--- src/rtl/tmr_pkg.sv ---
// Shared types and helpers for the TMR fault monitor.
//   WIDTH / CNT_WIDTH / LOG_DEPTH : default replica width, counter width, event log depth
//   tmr_evt_t                     : logged event {mask, uncorr, tstamp}
//   maj3                          : single-bit two-of-three majority
package tmr_pkg;

  localparam int unsigned WIDTH     = 64;
  localparam int unsigned CNT_WIDTH = 16;
  localparam int unsigned LOG_DEPTH = 4;

  typedef struct packed {
    logic [2:0]           mask;
    logic                 uncorr;
    logic [CNT_WIDTH-1:0] tstamp;
  } tmr_evt_t;

  function automatic logic maj3(input logic a, input logic b, input logic c);
    return (a & b) | (a & c) | (b & c);
  endfunction

endpackage

--- src/rtl/tmr_evt_fifo.sv ---
// Synchronous event FIFO with a valid/ready drain port.
//   clk, rst          : clock, synchronous active-high reset
//   push, push_data   : write request and payload (accepted unless full without pop)
//   drop_c            : combinational, push lost because FIFO is full and not popping
//   out_valid         : registered, head entry present
//   out_ready         : consumer accepts head
//   out_data          : head entry, read from registered storage
module tmr_evt_fifo
  import tmr_pkg::*;
#(
  parameter int unsigned depth = LOG_DEPTH,
  parameter type         evt_t = tmr_evt_t
) (
  input  logic clk,
  input  logic rst,
  input  logic push,
  input  evt_t push_data,
  output logic drop_c,
  output logic out_valid,
  input  logic out_ready,
  output evt_t out_data
);

  localparam int unsigned PTR_W = (depth > 1) ? $clog2(depth) : 1;
  localparam int unsigned CNT_W = $clog2(depth + 1);

  evt_t             mem_q [depth];
  evt_t             mem_d [depth];
  logic [PTR_W-1:0] wr_ptr_q, wr_ptr_d;
  logic [PTR_W-1:0] rd_ptr_q, rd_ptr_d;
  logic [CNT_W-1:0] count_q, count_d;
  logic             valid_q, valid_d;
  logic             pop_c;
  logic             push_ok_c;
  logic             full_c;

  // Next-state: a pop frees a slot in the same cycle, so full+pop+push succeeds.
  always_comb begin
    mem_d     = mem_q;
    wr_ptr_d  = wr_ptr_q;
    rd_ptr_d  = rd_ptr_q;
    full_c    = (count_q == CNT_W'(depth));
    pop_c     = valid_q && out_ready;
    push_ok_c = push && (!full_c || pop_c);
    drop_c    = push && full_c && !pop_c;
    if (push_ok_c) begin
      mem_d[wr_ptr_q] = push_data;
      wr_ptr_d        = wr_ptr_q + PTR_W'(1);
    end
    if (pop_c) begin
      rd_ptr_d = rd_ptr_q + PTR_W'(1);
    end
    count_d = count_q + CNT_W'(push_ok_c) - CNT_W'(pop_c);
    valid_d = (count_d != '0);
  end

  // State registers.
  always_ff @(posedge clk) begin
    if (rst) begin
      for (int i = 0; i < int'(depth); i++) mem_q[i] <= '0;
      wr_ptr_q <= '0;
      rd_ptr_q <= '0;
      count_q  <= '0;
      valid_q  <= 1'b0;
    end else begin
      mem_q    <= mem_d;
      wr_ptr_q <= wr_ptr_d;
      rd_ptr_q <= rd_ptr_d;
      count_q  <= count_d;
      valid_q  <= valid_d;
    end
  end

  assign out_valid = valid_q;
  assign out_data  = mem_q[rd_ptr_q];

endmodule

--- src/rtl/tmr_fault_monitor.sv ---
// Receive-side TMR monitor: bitwise vote, per-replica fault flags, saturating
// fault counters, sampled timestamp and an event log drained over valid/ready.
//   clk, rst                : clock, synchronous active-high reset
//   sample, q_1..q_3        : capture strobe and replica values
//   clr                     : clear fault counters and overflow flag
//   voted_q, fault_vec,
//   uncorrectable           : registered vote results, updated on sample
//   fault_count_1..3        : saturating per-replica fault counts
//   evt_valid/ready, evt_*  : event log head and handshake
//   log_overflow            : sticky, an event was dropped on a full log
module tmr_fault_monitor
  import tmr_pkg::*;
#(
  parameter int unsigned width     = WIDTH,
  parameter int unsigned cnt_width = CNT_WIDTH,
  parameter int unsigned log_depth = LOG_DEPTH
) (
  input  logic                 clk,
  input  logic                 rst,
  input  logic                 sample,
  input  logic [width-1:0]     q_1,
  input  logic [width-1:0]     q_2,
  input  logic [width-1:0]     q_3,
  input  logic                 clr,
  output logic [width-1:0]     voted_q,
  output logic [2:0]           fault_vec,
  output logic                 uncorrectable,
  output logic [cnt_width-1:0] fault_count_1,
  output logic [cnt_width-1:0] fault_count_2,
  output logic [cnt_width-1:0] fault_count_3,
  output logic                 evt_valid,
  input  logic                 evt_ready,
  output logic [2:0]           evt_mask,
  output logic                 evt_uncorr,
  output logic [cnt_width-1:0] evt_time,
  output logic                 log_overflow
);

  typedef struct packed {
    logic [2:0]           mask;
    logic                 uncorr;
    logic [cnt_width-1:0] tstamp;
  } evt_t;

  logic [width-1:0]     maj_c;
  logic [2:0]           fault_c;
  logic                 uncorr_c;
  logic                 evt_push_c;
  evt_t                 evt_c;
  evt_t                 head;
  logic                 drop_c;

  logic [width-1:0]     vote_q, vote_d;
  logic [2:0]           fault_q, fault_d;
  logic                 uncorr_q, uncorr_d;
  logic [cnt_width-1:0] ts_q, ts_d;
  logic [cnt_width-1:0] cnt_q [3];
  logic [cnt_width-1:0] cnt_d [3];
  logic                 ovf_q, ovf_d;

  // Voting and event formation from the live replica inputs.
  always_comb begin
    maj_c = '0;
    for (int b = 0; b < int'(width); b++) maj_c[b] = maj3(q_1[b], q_2[b], q_3[b]);
    fault_c    = {(q_3 != maj_c), (q_2 != maj_c), (q_1 != maj_c)};
    uncorr_c   = (q_1 != q_2) && (q_1 != q_3) && (q_2 != q_3);
    evt_push_c = sample && ((fault_c != 3'b000) || uncorr_c);
    evt_c        = '0;
    evt_c.mask   = fault_c;
    evt_c.uncorr = uncorr_c;
    evt_c.tstamp = ts_q;
  end

  // Next-state for vote registers, timestamp, counters and overflow; clr wins.
  always_comb begin
    vote_d   = vote_q;
    fault_d  = fault_q;
    uncorr_d = uncorr_q;
    ts_d     = ts_q;
    cnt_d    = cnt_q;
    ovf_d    = ovf_q;
    if (sample) begin
      vote_d   = maj_c;
      fault_d  = fault_c;
      uncorr_d = uncorr_c;
      ts_d     = ts_q + cnt_width'(1);
    end
    for (int i = 0; i < 3; i++) begin
      if (clr) begin
        cnt_d[i] = '0;
      end else if (sample && fault_c[i] && (cnt_q[i] != '1)) begin
        cnt_d[i] = cnt_q[i] + cnt_width'(1);
      end
    end
    if (clr) begin
      ovf_d = 1'b0;
    end else if (drop_c) begin
      ovf_d = 1'b1;
    end
  end

  // State registers.
  always_ff @(posedge clk) begin
    if (rst) begin
      vote_q   <= '0;
      fault_q  <= '0;
      uncorr_q <= 1'b0;
      ts_q     <= '0;
      for (int i = 0; i < 3; i++) cnt_q[i] <= '0;
      ovf_q    <= 1'b0;
    end else begin
      vote_q   <= vote_d;
      fault_q  <= fault_d;
      uncorr_q <= uncorr_d;
      ts_q     <= ts_d;
      cnt_q    <= cnt_d;
      ovf_q    <= ovf_d;
    end
  end

  tmr_evt_fifo #(
    .depth (log_depth),
    .evt_t (evt_t)
  ) u_fifo (
    .clk       (clk),
    .rst       (rst),
    .push      (evt_push_c),
    .push_data (evt_c),
    .drop_c    (drop_c),
    .out_valid (evt_valid),
    .out_ready (evt_ready),
    .out_data  (head)
  );

  assign voted_q       = vote_q;
  assign fault_vec     = fault_q;
  assign uncorrectable = uncorr_q;
  assign fault_count_1 = cnt_q[0];
  assign fault_count_2 = cnt_q[1];
  assign fault_count_3 = cnt_q[2];
  assign log_overflow  = ovf_q;
  assign evt_mask      = head.mask;
  assign evt_uncorr    = head.uncorr;
  assign evt_time      = head.tstamp;

endmodule

--- config.mk ---
export PLATFORM = asap7
export DESIGN_NAME = tmr_fault_monitor
export DESIGN_NICKNAME = d
export VERILOG_FILES = /design/src/rtl/tmr_pkg.sv /design/src/rtl/tmr_evt_fifo.sv /design/src/rtl/tmr_fault_monitor.sv
export SDC_FILE = /design/constraint.sdc
export NUM_CORES = 1
export LEC_CHECK = 0
export BUFFER_PORTS_ARGS = -buffer_cell BUFx3_ASAP7_75t_R
export CORE_MARGIN = 1
export CORE_UTILIZATION = 62
export CORNER = TC
export CTS_CLUSTER_SIZE = 8
export DETAILED_ROUTE_END_ITERATION = 12
export PLACE_DENSITY = 0.95
export SLEW_MARGIN = 25
export SYNTH_ARGS = -nofsm -noshare
export SYNTH_HDL_FRONTEND = slang
export SYNTH_SLANG_ARGS = --single-unit
--- constraint.sdc ---
# times in ps, capacitances in fF
create_clock -name clk -period 990 [get_ports clk]
set_clock_uncertainty 5 [all_clocks]
set_input_delay 198 -clock clk [delete_from_list [all_inputs] [get_ports clk]]
set_output_delay 198 -clock clk [all_outputs]
set_load 1 [all_outputs]
After elaboration in Yosys (flattened, before gate mapping)
Cells that the tools add are included.

storage, ports and cells
  register bits = 221
  latch bits = 0
  RAM bits = 0
  ROM bits = 0
  output and inout bits = 138
  logic and storage cells = 394
  memories kept = 0

cells by class
  add/sub/neg operators = 8
  multiply operators = 0
  divide/modulo/power cells = 0
  $lt $le $gt $ge = 3
  equal/unequal tests = 10
  shift-type cells = 0
  muxes and demuxes = 6
  bitwise gates (word level) = 322
  reduce and logical (&&, ||, !) cells = 21

operators with widths
  operator                                                              number
  64-bit != test                                                        6
  1-bit bitwise AND                                                     192
  1-bit bitwise OR                                                      128
  80-bit bitwise mux                                                    1
  16-bit by 1-bit adder with 16-bit output, second input constant       4
  20-bit 2-to-1 mux                                                     3
  16-bit != test, second input constant                                 3
  20-bit binary-select mux with 2-bit select                            1
  20-bit demux with 2-bit select                                        1
  1-bit logical AND                                                     14
  3-bit greater-or-equal comparator, second input constant              2
  2-bit inverter with 3-bit output                                      2
  3-bit nonzero test                                                    2
  2-bit by 1-bit adder with 2-bit output, second input constant         2
  3-bit by 1-bit adder with 3-bit output                                1
  3-bit equality test, second input constant                            1
  3-bit by 1-bit < comparator with 1-bit output, second input constant  1
  3-bit by 1-bit subtractor with 3-bit output                           1
  1-bit zero test                                                       2
  1-bit logical OR                                                      2
  2-bit OR reduction                                                    1

Depth between registers and ports, before layout
Gate-level depths: netlist of the first run.

  word-level depth = 11
  gate-level depth with buffers = 14
  gate-level depth less buffers = 12

By module
A second synthesis of the first run with hierarchy kept.

unflattened totals
  cells, all modules = 2389
  area, all modules = 267.266 µm²

modules (own cells, without submodules)
  module             times used  cells an instance  area each (µm²)  sequential area each (µm²)
  tmr_fault_monitor  1           1917               206.103          38.783
  tmr_evt_fifo       1           472                61.163           25.661

Least setup slack after synthesis of the first run
OpenSTA, ideal clock, no wires.

  path type = input to register
  from = input port q_1[58]
  to = register u_fifo.valid_q (netlist: u_fifo.out_valid)
  data arrival time = 581.6 ps
  required time = 965.0 ps
  path slack = 383.4 ps
  cell stages on the path = 14
  buffers on the path = 2
  path through = BUFx2 INVx1 AND3x1 OR4x1 OR4x1 OR4x1 OR3x1 BUFx3 AND3x1 FAx1 XOR2x2 XNOR2x2 NAND2x1 OA31x2

on the way
  word-level cells in the longest chain between the ends = 11

ends and longest elaborated chain
  item                                             RTL line                 text
  from (decl)                                      tmr_fault_monitor.sv:21  input logic [width-1:0] q_1,
  1-bit bitwise AND                                tmr_pkg.sv:18            return (a & b) | (a & c) | (b & c);
  1-bit bitwise OR (2 in series)                   tmr_pkg.sv:18
  64-bit != test                                   tmr_fault_monitor.sv:65  fault_c = {(q_3 != maj_c), (q_2 != maj_c), (q_1 != maj_c)};
  3-bit nonzero test                               tmr_fault_monitor.sv:67  evt_push_c = sample && ((fault_c != 3'b000) || uncorr_c);
  1-bit logical OR (*)                             tmr_fault_monitor.sv:67
  1-bit logical AND (*)                            tmr_fault_monitor.sv:67
  1-bit logical AND (*)                            tmr_evt_fifo.sv:44       push_ok_c = push && (!full_c || pop_c);
  3-bit by 1-bit adder with 3-bit output (*)       tmr_evt_fifo.sv:53       count_d = count_q + CNT_W'(push_ok_c) - CNT_W'(pop_c);
  3-bit by 1-bit subtractor with 3-bit output (*)  tmr_evt_fifo.sv:53
  3-bit nonzero test (*)                           tmr_evt_fifo.sv:54       valid_d = (count_d != '0);
  to (signal assigned)                             tmr_evt_fifo.sv:70       valid_q <= valid_d;
  to (decl)                                        tmr_evt_fifo.sv:32       logic valid_q, valid_d;

Mark *: on every way between the ends. The rest lies on a longest branch, timed or not.
A chain may end at the register's enable or synchronous reset.

Worst setup path after layout of the first run
  from = register u_fifo.rd_ptr_q[1]
  to = output port evt_time[8]

on the way
  word-level cells in the longest chain between the ends = 4

ends and longest elaborated chain
  item                                                    RTL line                 text
  from (decl)                                             tmr_evt_fifo.sv:30       logic [PTR_W-1:0] rd_ptr_q, rd_ptr_d;
  from (signal assigned)                                  tmr_evt_fifo.sv:68       rd_ptr_q <= rd_ptr_d;
  2-bit inverter with 3-bit output (implied by the code)  tmr_evt_fifo.sv:75       assign out_data = mem_q[rd_ptr_q];
  20-bit binary-select mux with 2-bit select              tmr_evt_fifo.sv:75
  20-bit 2-to-1 mux (implied by the code) (2 in series)   tmr_evt_fifo.sv:75
  to (decl)                                               tmr_fault_monitor.sv:35  output logic [cnt_width-1:0] evt_time,

No other way between the ends. The select of a mux whose other input is x is not followed.

==> results_dict.tcl, run 1 <==
set metrics [dict create \
    status "finished clean" \
    post-route-cell-area_sq_um 267.5 \
    critPathLaunchType "register" \
    yosysWarnings 1 \
    ys_ff_latch 221 \
    grt_max_degree 82 \
    synthTopCellsByArea "DFFHQNx1, AND3x1, OR3x1" \
    ys_seq_area_share_pct 27.86 \
    slowest_stage "DFFHQNx1" \
    syn_area_sq_um 231.3 \
    synth-xor-area-share_pct 3.953 \
    clkPwrFrac_pct 28.4 \
    layout-drive-gt1-share_pct 34.32 \
    die_h_um 21.31 \
    routedWlPerCell_um 2.916 \
    io_pins 335 \
    clk_latency_ps 106 \
    worst_pin_slew_ps 215.1 \
    postSynthCellCount 2041 \
    maxCapViolations 0 \
    place_area_sq_um 260.0 \
    synth_comb_area_leader "simple AND/OR/NAND/NOR gates" \
    crit_type "register to output pin" \
    fillers 1793 \
    syn2layout_area_growth_pct 15.64 \
    max_stage_delay_ps 132 \
    vias_per_cell 8.806 \
    grt_usage_pct 18.38 \
    end_kind "output pin" \
    cts_sinks 221 \
    synthAdderAreaFrac_pct 3.719 \
    grt_pass1_wl_um 10520 \
    drc_errors 0 \
    ys_types 36 \
    hold_buffers 0 \
    syn_nets 2239 \
    htreeDepth 1 \
    pre_cts_slack_ps 329.4 \
    cts_tree "built" \
    first_iter_violations 769 \
    timing.final.crit_share_pct 67.87 \
    p_total_mw 0.7263 \
    leakage_nw 244.2 \
    tns_ps 0 \
    yosysTopAreaCellShare_pct 27.86 \
    path_cells "INVx1 -> OA211x2 -> AO21x1 -> BUFx3" \
    gr-total-overflow 0 \
    placed_cells 2446 \
    fin_cells 2496 \
    min_period_ps 671.9 \
    finalWirelength_um 7279 \
    power_frac_seq_pct 40.3 \
    intPower_mw 0.5016 \
    finalSetupViolCount 0 \
    cp.arrival_ps 469 \
    drt-pass1-iter-count 6 \
    drt.antenna.violating_nets 0 \
    crit_buf_inv 2 \
    powerDensity_nw_per_um2 2716 \
    grt_pass1_vias 19520 \
    die_x_um 21.31 \
    n_antenna_cell 0 \
    rsz0062_at_grt "false" \
    nNetsFinal 2541 \
    cts.clk_slew.worst_paths_ps 15 \
    required_ps 787 \
    hold_viol 0 \
    core_sq_um 369.6 \
    final_util_pct 72.37 \
    cts_made_buffers 31 \
    dp_hpwl_um 5825 \
    clockRootBuffer "BUFx4" \
    setup_ws_ps 318.1 \
    port_buffers 334 \
    avgSynthCellArea_sq_um 0.1133 \
    gp_congestion 0.7771 \
    fp.dieArea_sq_um 454.3 \
    vdd_drop_max_mv 1.186 \
    hold_path_class "register to register" \
    vias 21980 \
    cp_max_fo 23 \
    postCtsSetupBuffers 0 \
    p_sw_mw 0.2245 \
    rows 71 \
    cp_top_family "flip-flops" \
    yosys.area_share.simple_pct 29.08 \
    fmax_ghz 1.488 \
    max-slew-margin-rel_pct 32.79 \
    synth-compound-area-share_pct 26.30 \
    cts.path.max_buffers 3 \
    yosysTopAreaCell "DFFHQNx1" \
    cts_resized 0 \
    p_sw_share_pct 30.90 \
    p_comb_share_pct 31.3 \
    initial_utilization_pct 62.58 \
    slew_viol_final 0 \
    holdWs_ps 52.52 \
]
## cell usage after synthesis (all sizes together)
master,number
AND2,50
OA33,8
OA21,143
AO221,40
OAI21,114
AOI221,1
OA211,33
INV,341
NOR3,2
AOI211,2
FA,1
AND5,2
NAND3,4
OA31,1
NAND2,82
BUF,81
AND4,10
OR4,93
AO32,2
DFFHQN,221
AO21,112
OR3,187
AO22,72
NOR2,24
AO33,3
XOR2,42
XNOR2,15
AOI21,12
AND3,196
OR2,49
OR5,34
MAJ,64
## power by group through the flow
stage / Combinational [mW] / Clock, mW / Sequential [mW]
2_1_floorplan: 0.152 / 0 / 0.296
3_3_place_gp: 0.209 / 0 / 0.304
3_5_place_dp: 0.219 / 0 / 0.300
4_1_cts: 0.220 / 0.206 / 0.292
5_1_grt: 0.233 / 0.215 / 0.293
6_report: 0.228 / 0.206 / 0.292
## worst reg2reg max path: stages, from the launching register on
cell and delay [ps]:
DFFHQNx1 65, OR5x1 69, OR4x1 55, OR3x1 41, OR2x2 34, OR3x1 47
OR4x1 50, XOR2x2 37, AND2x2 19
## per-layer routing
layer  vias up  GRT usage [%]  routed length [um]
M1        7848              -                   -
M2       11040          35.49                1880
M3        2503          35.21                3230
M4         553          9.168                1399
M5          34          10.82                 719
M6           2         0.1098                  40
M7           -         0.1852                   8
## cells in the final DEF, fill, tap and decap left out, types with 50 or more instances in the layout
| cell | n |
|---|---|
| OR3x1 | 187 |
| MAJx2 | 64 |
| OA21x2 | 143 |
| AND3x1 | 196 |
| BUFx3 | 338 |
| OAI21x1 | 114 |
| AO21x1 | 112 |
| AO22x1 | 72 |
| AND2x2 | 50 |
| INVx1 | 338 |
| OR4x1 | 93 |
| DFFHQNx1 | 220 |
| NAND2x1 | 82 |
## final timing paths
path | endpoint | cells past startpoint | startpoint | slack, ps
worst max register to register | ts_q[15]$_SDFFE_PP0P_ | 8 | ts_q[2]$_SDFFE_PP0P_ | 554
worst min register to register | fault_count_3[15]$_SDFFE_PP0P_ | 1 | fault_count_3[15]$_SDFFE_PP0P_ | 53
worst max-delay path | evt_time[8] | 4 | u_fifo.rd_ptr_q[1]$_SDFFE_PP0P_ | 318
worst min-delay path | fault_count_3[15]$_SDFFE_PP0P_ | 1 | fault_count_3[15]$_SDFFE_PP0P_ | 53
## state kept, by name (all words and copies together), names as in the netlist, 2 cells and up
signal and cells:
fault_count_3 16, fault_count_1 16, u_fifo.wr_ptr_q 2, u_fifo.mem_q 80, fault_vec 3, fault_count_2 16, ts_q 16, u_fifo.count_q 3
voted_q 64, u_fifo.rd_ptr_q 2
## logic make-up after synthesis
group	count (synthesis)
simple gates	733
compound gates	543
buf+inv	422
flops	221
fa+ha+maj	65
xor+xnor	57
## layout make-up
type                    count  area [sq um]  area share [%]
clock buffers              43         6.080           2.273
clock inverters             1        0.1166         0.04361
inverters                 341         14.96           5.593
multi-input cells        1398         145.8           54.52
flip-flops and latches    221         64.46           24.10
well taps                 142         4.141           1.548
repair buffers            350         31.87           11.92
Power figures use the tool's default switching activity.
==> inputs of run 2 (changes only) <==
--- a/config.mk
+++ b/config.mk
@@ -7,11 +7,11 @@
 export LEC_CHECK = 0
 export BUFFER_PORTS_ARGS = -buffer_cell BUFx3_ASAP7_75t_R
 export CORE_MARGIN = 1
-export CORE_UTILIZATION = 62
+export CORE_UTILIZATION = 52
 export CORNER = TC
 export CTS_CLUSTER_SIZE = 8
 export DETAILED_ROUTE_END_ITERATION = 12
-export PLACE_DENSITY = 0.95
+export PLACE_DENSITY = 0.86
 export SLEW_MARGIN = 25
 export SYNTH_ARGS = -nofsm -noshare
 export SYNTH_HDL_FRONTEND = slang
==> constraint.sdc (replaced) <==
# times in ps, capacitances in fF
create_clock -name clk -period 570 [get_ports clk]
set_clock_uncertainty 5 [all_clocks]
set_input_delay 114 -clock clk [delete_from_list [all_inputs] [get_ports clk]]
set_output_delay 114 -clock clk [all_outputs]
set_load 1 [all_outputs]
==> run 2 against run 1 <==
Cell area is essentially flat. Final cell count grew 0.76%. Sequential power grew 72%. Wire length grew 3.5%. Power grew 75%. Flip-flop and latch count is the same. Critical path depth grew 1. Worst hold slack lost 22 ps. Clock power grew 82%. First-iteration DRC count grew 7.7%. Critical endpoint is now evt_time[15]. Largest power group unchanged.
==> results_dict.tcl, run 2 (same netlist as run 1, synthesis figures left out) <==
set metrics [dict create \
    status "finished clean" \
    rsz0062_at_grt "false" \
    grt_usage_pct 16.25 \
    port_buffers 334 \
    max_stage_delay_ps 77 \
    cts_sinks 221 \
    clkPwrFrac_pct 29.4 \
    p_sw_mw 0.3957 \
    hold_buffers 0 \
    drc_errors 0 \
    drt-pass1-iter-count 5 \
    final_common_cell "BUFx3" \
    postCtsSetupBuffers 0 \
    slowest_stage "BUFx3" \
    pre_cts_slack_ps 18.77 \
    finalWirelength_um 7537 \
    p_comb_share_pct 31.2 \
    die_h_um 23.09 \
    clockRootBuffer "BUFx4" \
    timing.final.crit_share_pct 85.75 \
    routedWlPerCell_um 2.997 \
    place_area_sq_um 260.9 \
    tns_ps 0 \
    gp_congestion 0.7507 \
    n_antenna_cell 0 \
    crit_type "register to output pin" \
    htreeDepth 1 \
    required_ps 451 \
    cp_max_fo 61 \
    grt_max_degree 97 \
    end_kind "output pin" \
    cpMostUsedCell "BUFx3" \
    setup_ws_ps 81.24 \
    final_util_pct 61.09 \
    hold_viol 0 \
    die_x_um 23.09 \
    slew_viol_final 0 \
    fin_cells 2515 \
    io_pins 335 \
    core_sq_um 437.8 \
    min_period_ps 488.8 \
    fp.dieArea_sq_um 533.1 \
    hold_path_class "input port to register" \
    worst_pin_slew_ps 250.1 \
    cts.clk_slew.worst_paths_ps 14 \
    cts_made_buffers 31 \
    intPower_mw 0.8779 \
    vias_per_cell 8.778 \
    p_sw_share_pct 31.06 \
    drt.antenna.violating_nets 0 \
    syn2layout_area_growth_pct 15.65 \
    max-slew-margin-rel_pct 21.84 \
    cts_tree "built" \
    critPathLaunchType "register" \
    powerDensity_nw_per_um2 4763 \
    cp.arrival_ps 370 \
    post-route-cell-area_sq_um 267.5 \
    regMostFlops "u_fifo.mem_q" \
    nNetsFinal 2543 \
    first_iter_violations 828 \
    leakage_nw 242.8 \
    power_frac_seq_pct 39.4 \
    grt_pass1_vias 19200 \
    largest_register_ffs 80 \
    layout-drive-gt1-share_pct 34.48 \
    grt_pass1_wl_um 10840 \
    mostFrequentLayoutCells "BUFx3, INVx1, DFFHQNx1" \
    cts_resized 0 \
    dp_hpwl_um 6014 \
    fmax_ghz 2.046 \
    maxCapViolations 0 \
    placed_cells 2466 \
    finalSetupViolCount 0 \
    vias 22080 \
    vdd_drop_max_mv 3.182 \
    initial_utilization_pct 52.82 \
    gr-total-overflow 0 \
    path_cells "BUFx3 -> NAND2x1 -> OA211x2 -> AO21x1 -> BUFx3" \
    rows 77 \
    cts.path.max_buffers 3 \
    clk_latency_ps 107 \
]
[run 2: metrics by stage]
| stage | hold WS (ps) | power [mW] |
|---|---|---|
| 6_report | 30.88 | 1.274 |
| 3_3_place_gp | 50.90 | 0.8973 |
| 2_1_floorplan | 49.71 | 0.7771 |
| 4_1_cts | 25.11 | 1.267 |
| 3_5_place_dp | 51.76 | 0.9046 |
| 5_1_grt | 23.12 | 1.301 |
[run 2: worst max-delay path, delay by kind of cell, from the launching register on]
| kind | cells | cell delay, ps |
|---|---|---|
| simple gates | 1 | 17 |
| compound gates | 2 | 68 |
| flops | 1 | 57 |
| buf+inv | 2 | 97 |
[run 2: routing by layer]
| layer | up-vias | routed length, um | global-route usage (%) |
|---|---|---|---|
| M2 | 11240 | 2110 | 33.29 |
| M1 | 7857 | - | - |
| M7 | - | 0 | 0 |
| M5 | 14 | 577 | 7.475 |
| M3 | 2507 | 3345 | 30.92 |
| M6 | 0 | 16 | 0 |
| M4 | 458 | 1487 | 8.450 |
[run 2: path summary, 6_finish.rpt]
kind                            depth (start not counted)                        endpoint  slack [ps]                            start
worst max-delay path                                    5                    evt_time[15]          81  u_fifo.rd_ptr_q[0]$_SDFFE_PP0P_
worst min-delay path                                    2    u_fifo.count_q[1]$_SDFF_PP0_          31                              rst
worst max register to register                          8           ts_q[15]$_SDFFE_PP0P_         137             ts_q[2]$_SDFFE_PP0P_
worst min register to register                          1  fault_count_2[15]$_SDFFE_PP0P_          52   fault_count_2[15]$_SDFFE_PP0P_
[run 2: layout make-up]
cell class	instances	area, sq um
Sequential cell	221	64.46
Timing Repair Buffer	352	31.14
Tap cell	154	4.491
Clock buffer	48	6.488
Inverter	341	14.94
Clock inverter	1	0.1166
Fill cell	2183	170.4
Multi-Input combinational cell	1398	145.8
[run 2: power groups by stage]
stage                     registers, mW  clock network (mW)  logic [mW]
after CTS                         0.502               0.375       0.390
final                             0.502               0.374       0.398
after detailed placement          0.516                   0       0.389
after floorplan                   0.513                   0       0.264
after global placement            0.515                   0       0.382
after global routing              0.502               0.391       0.408
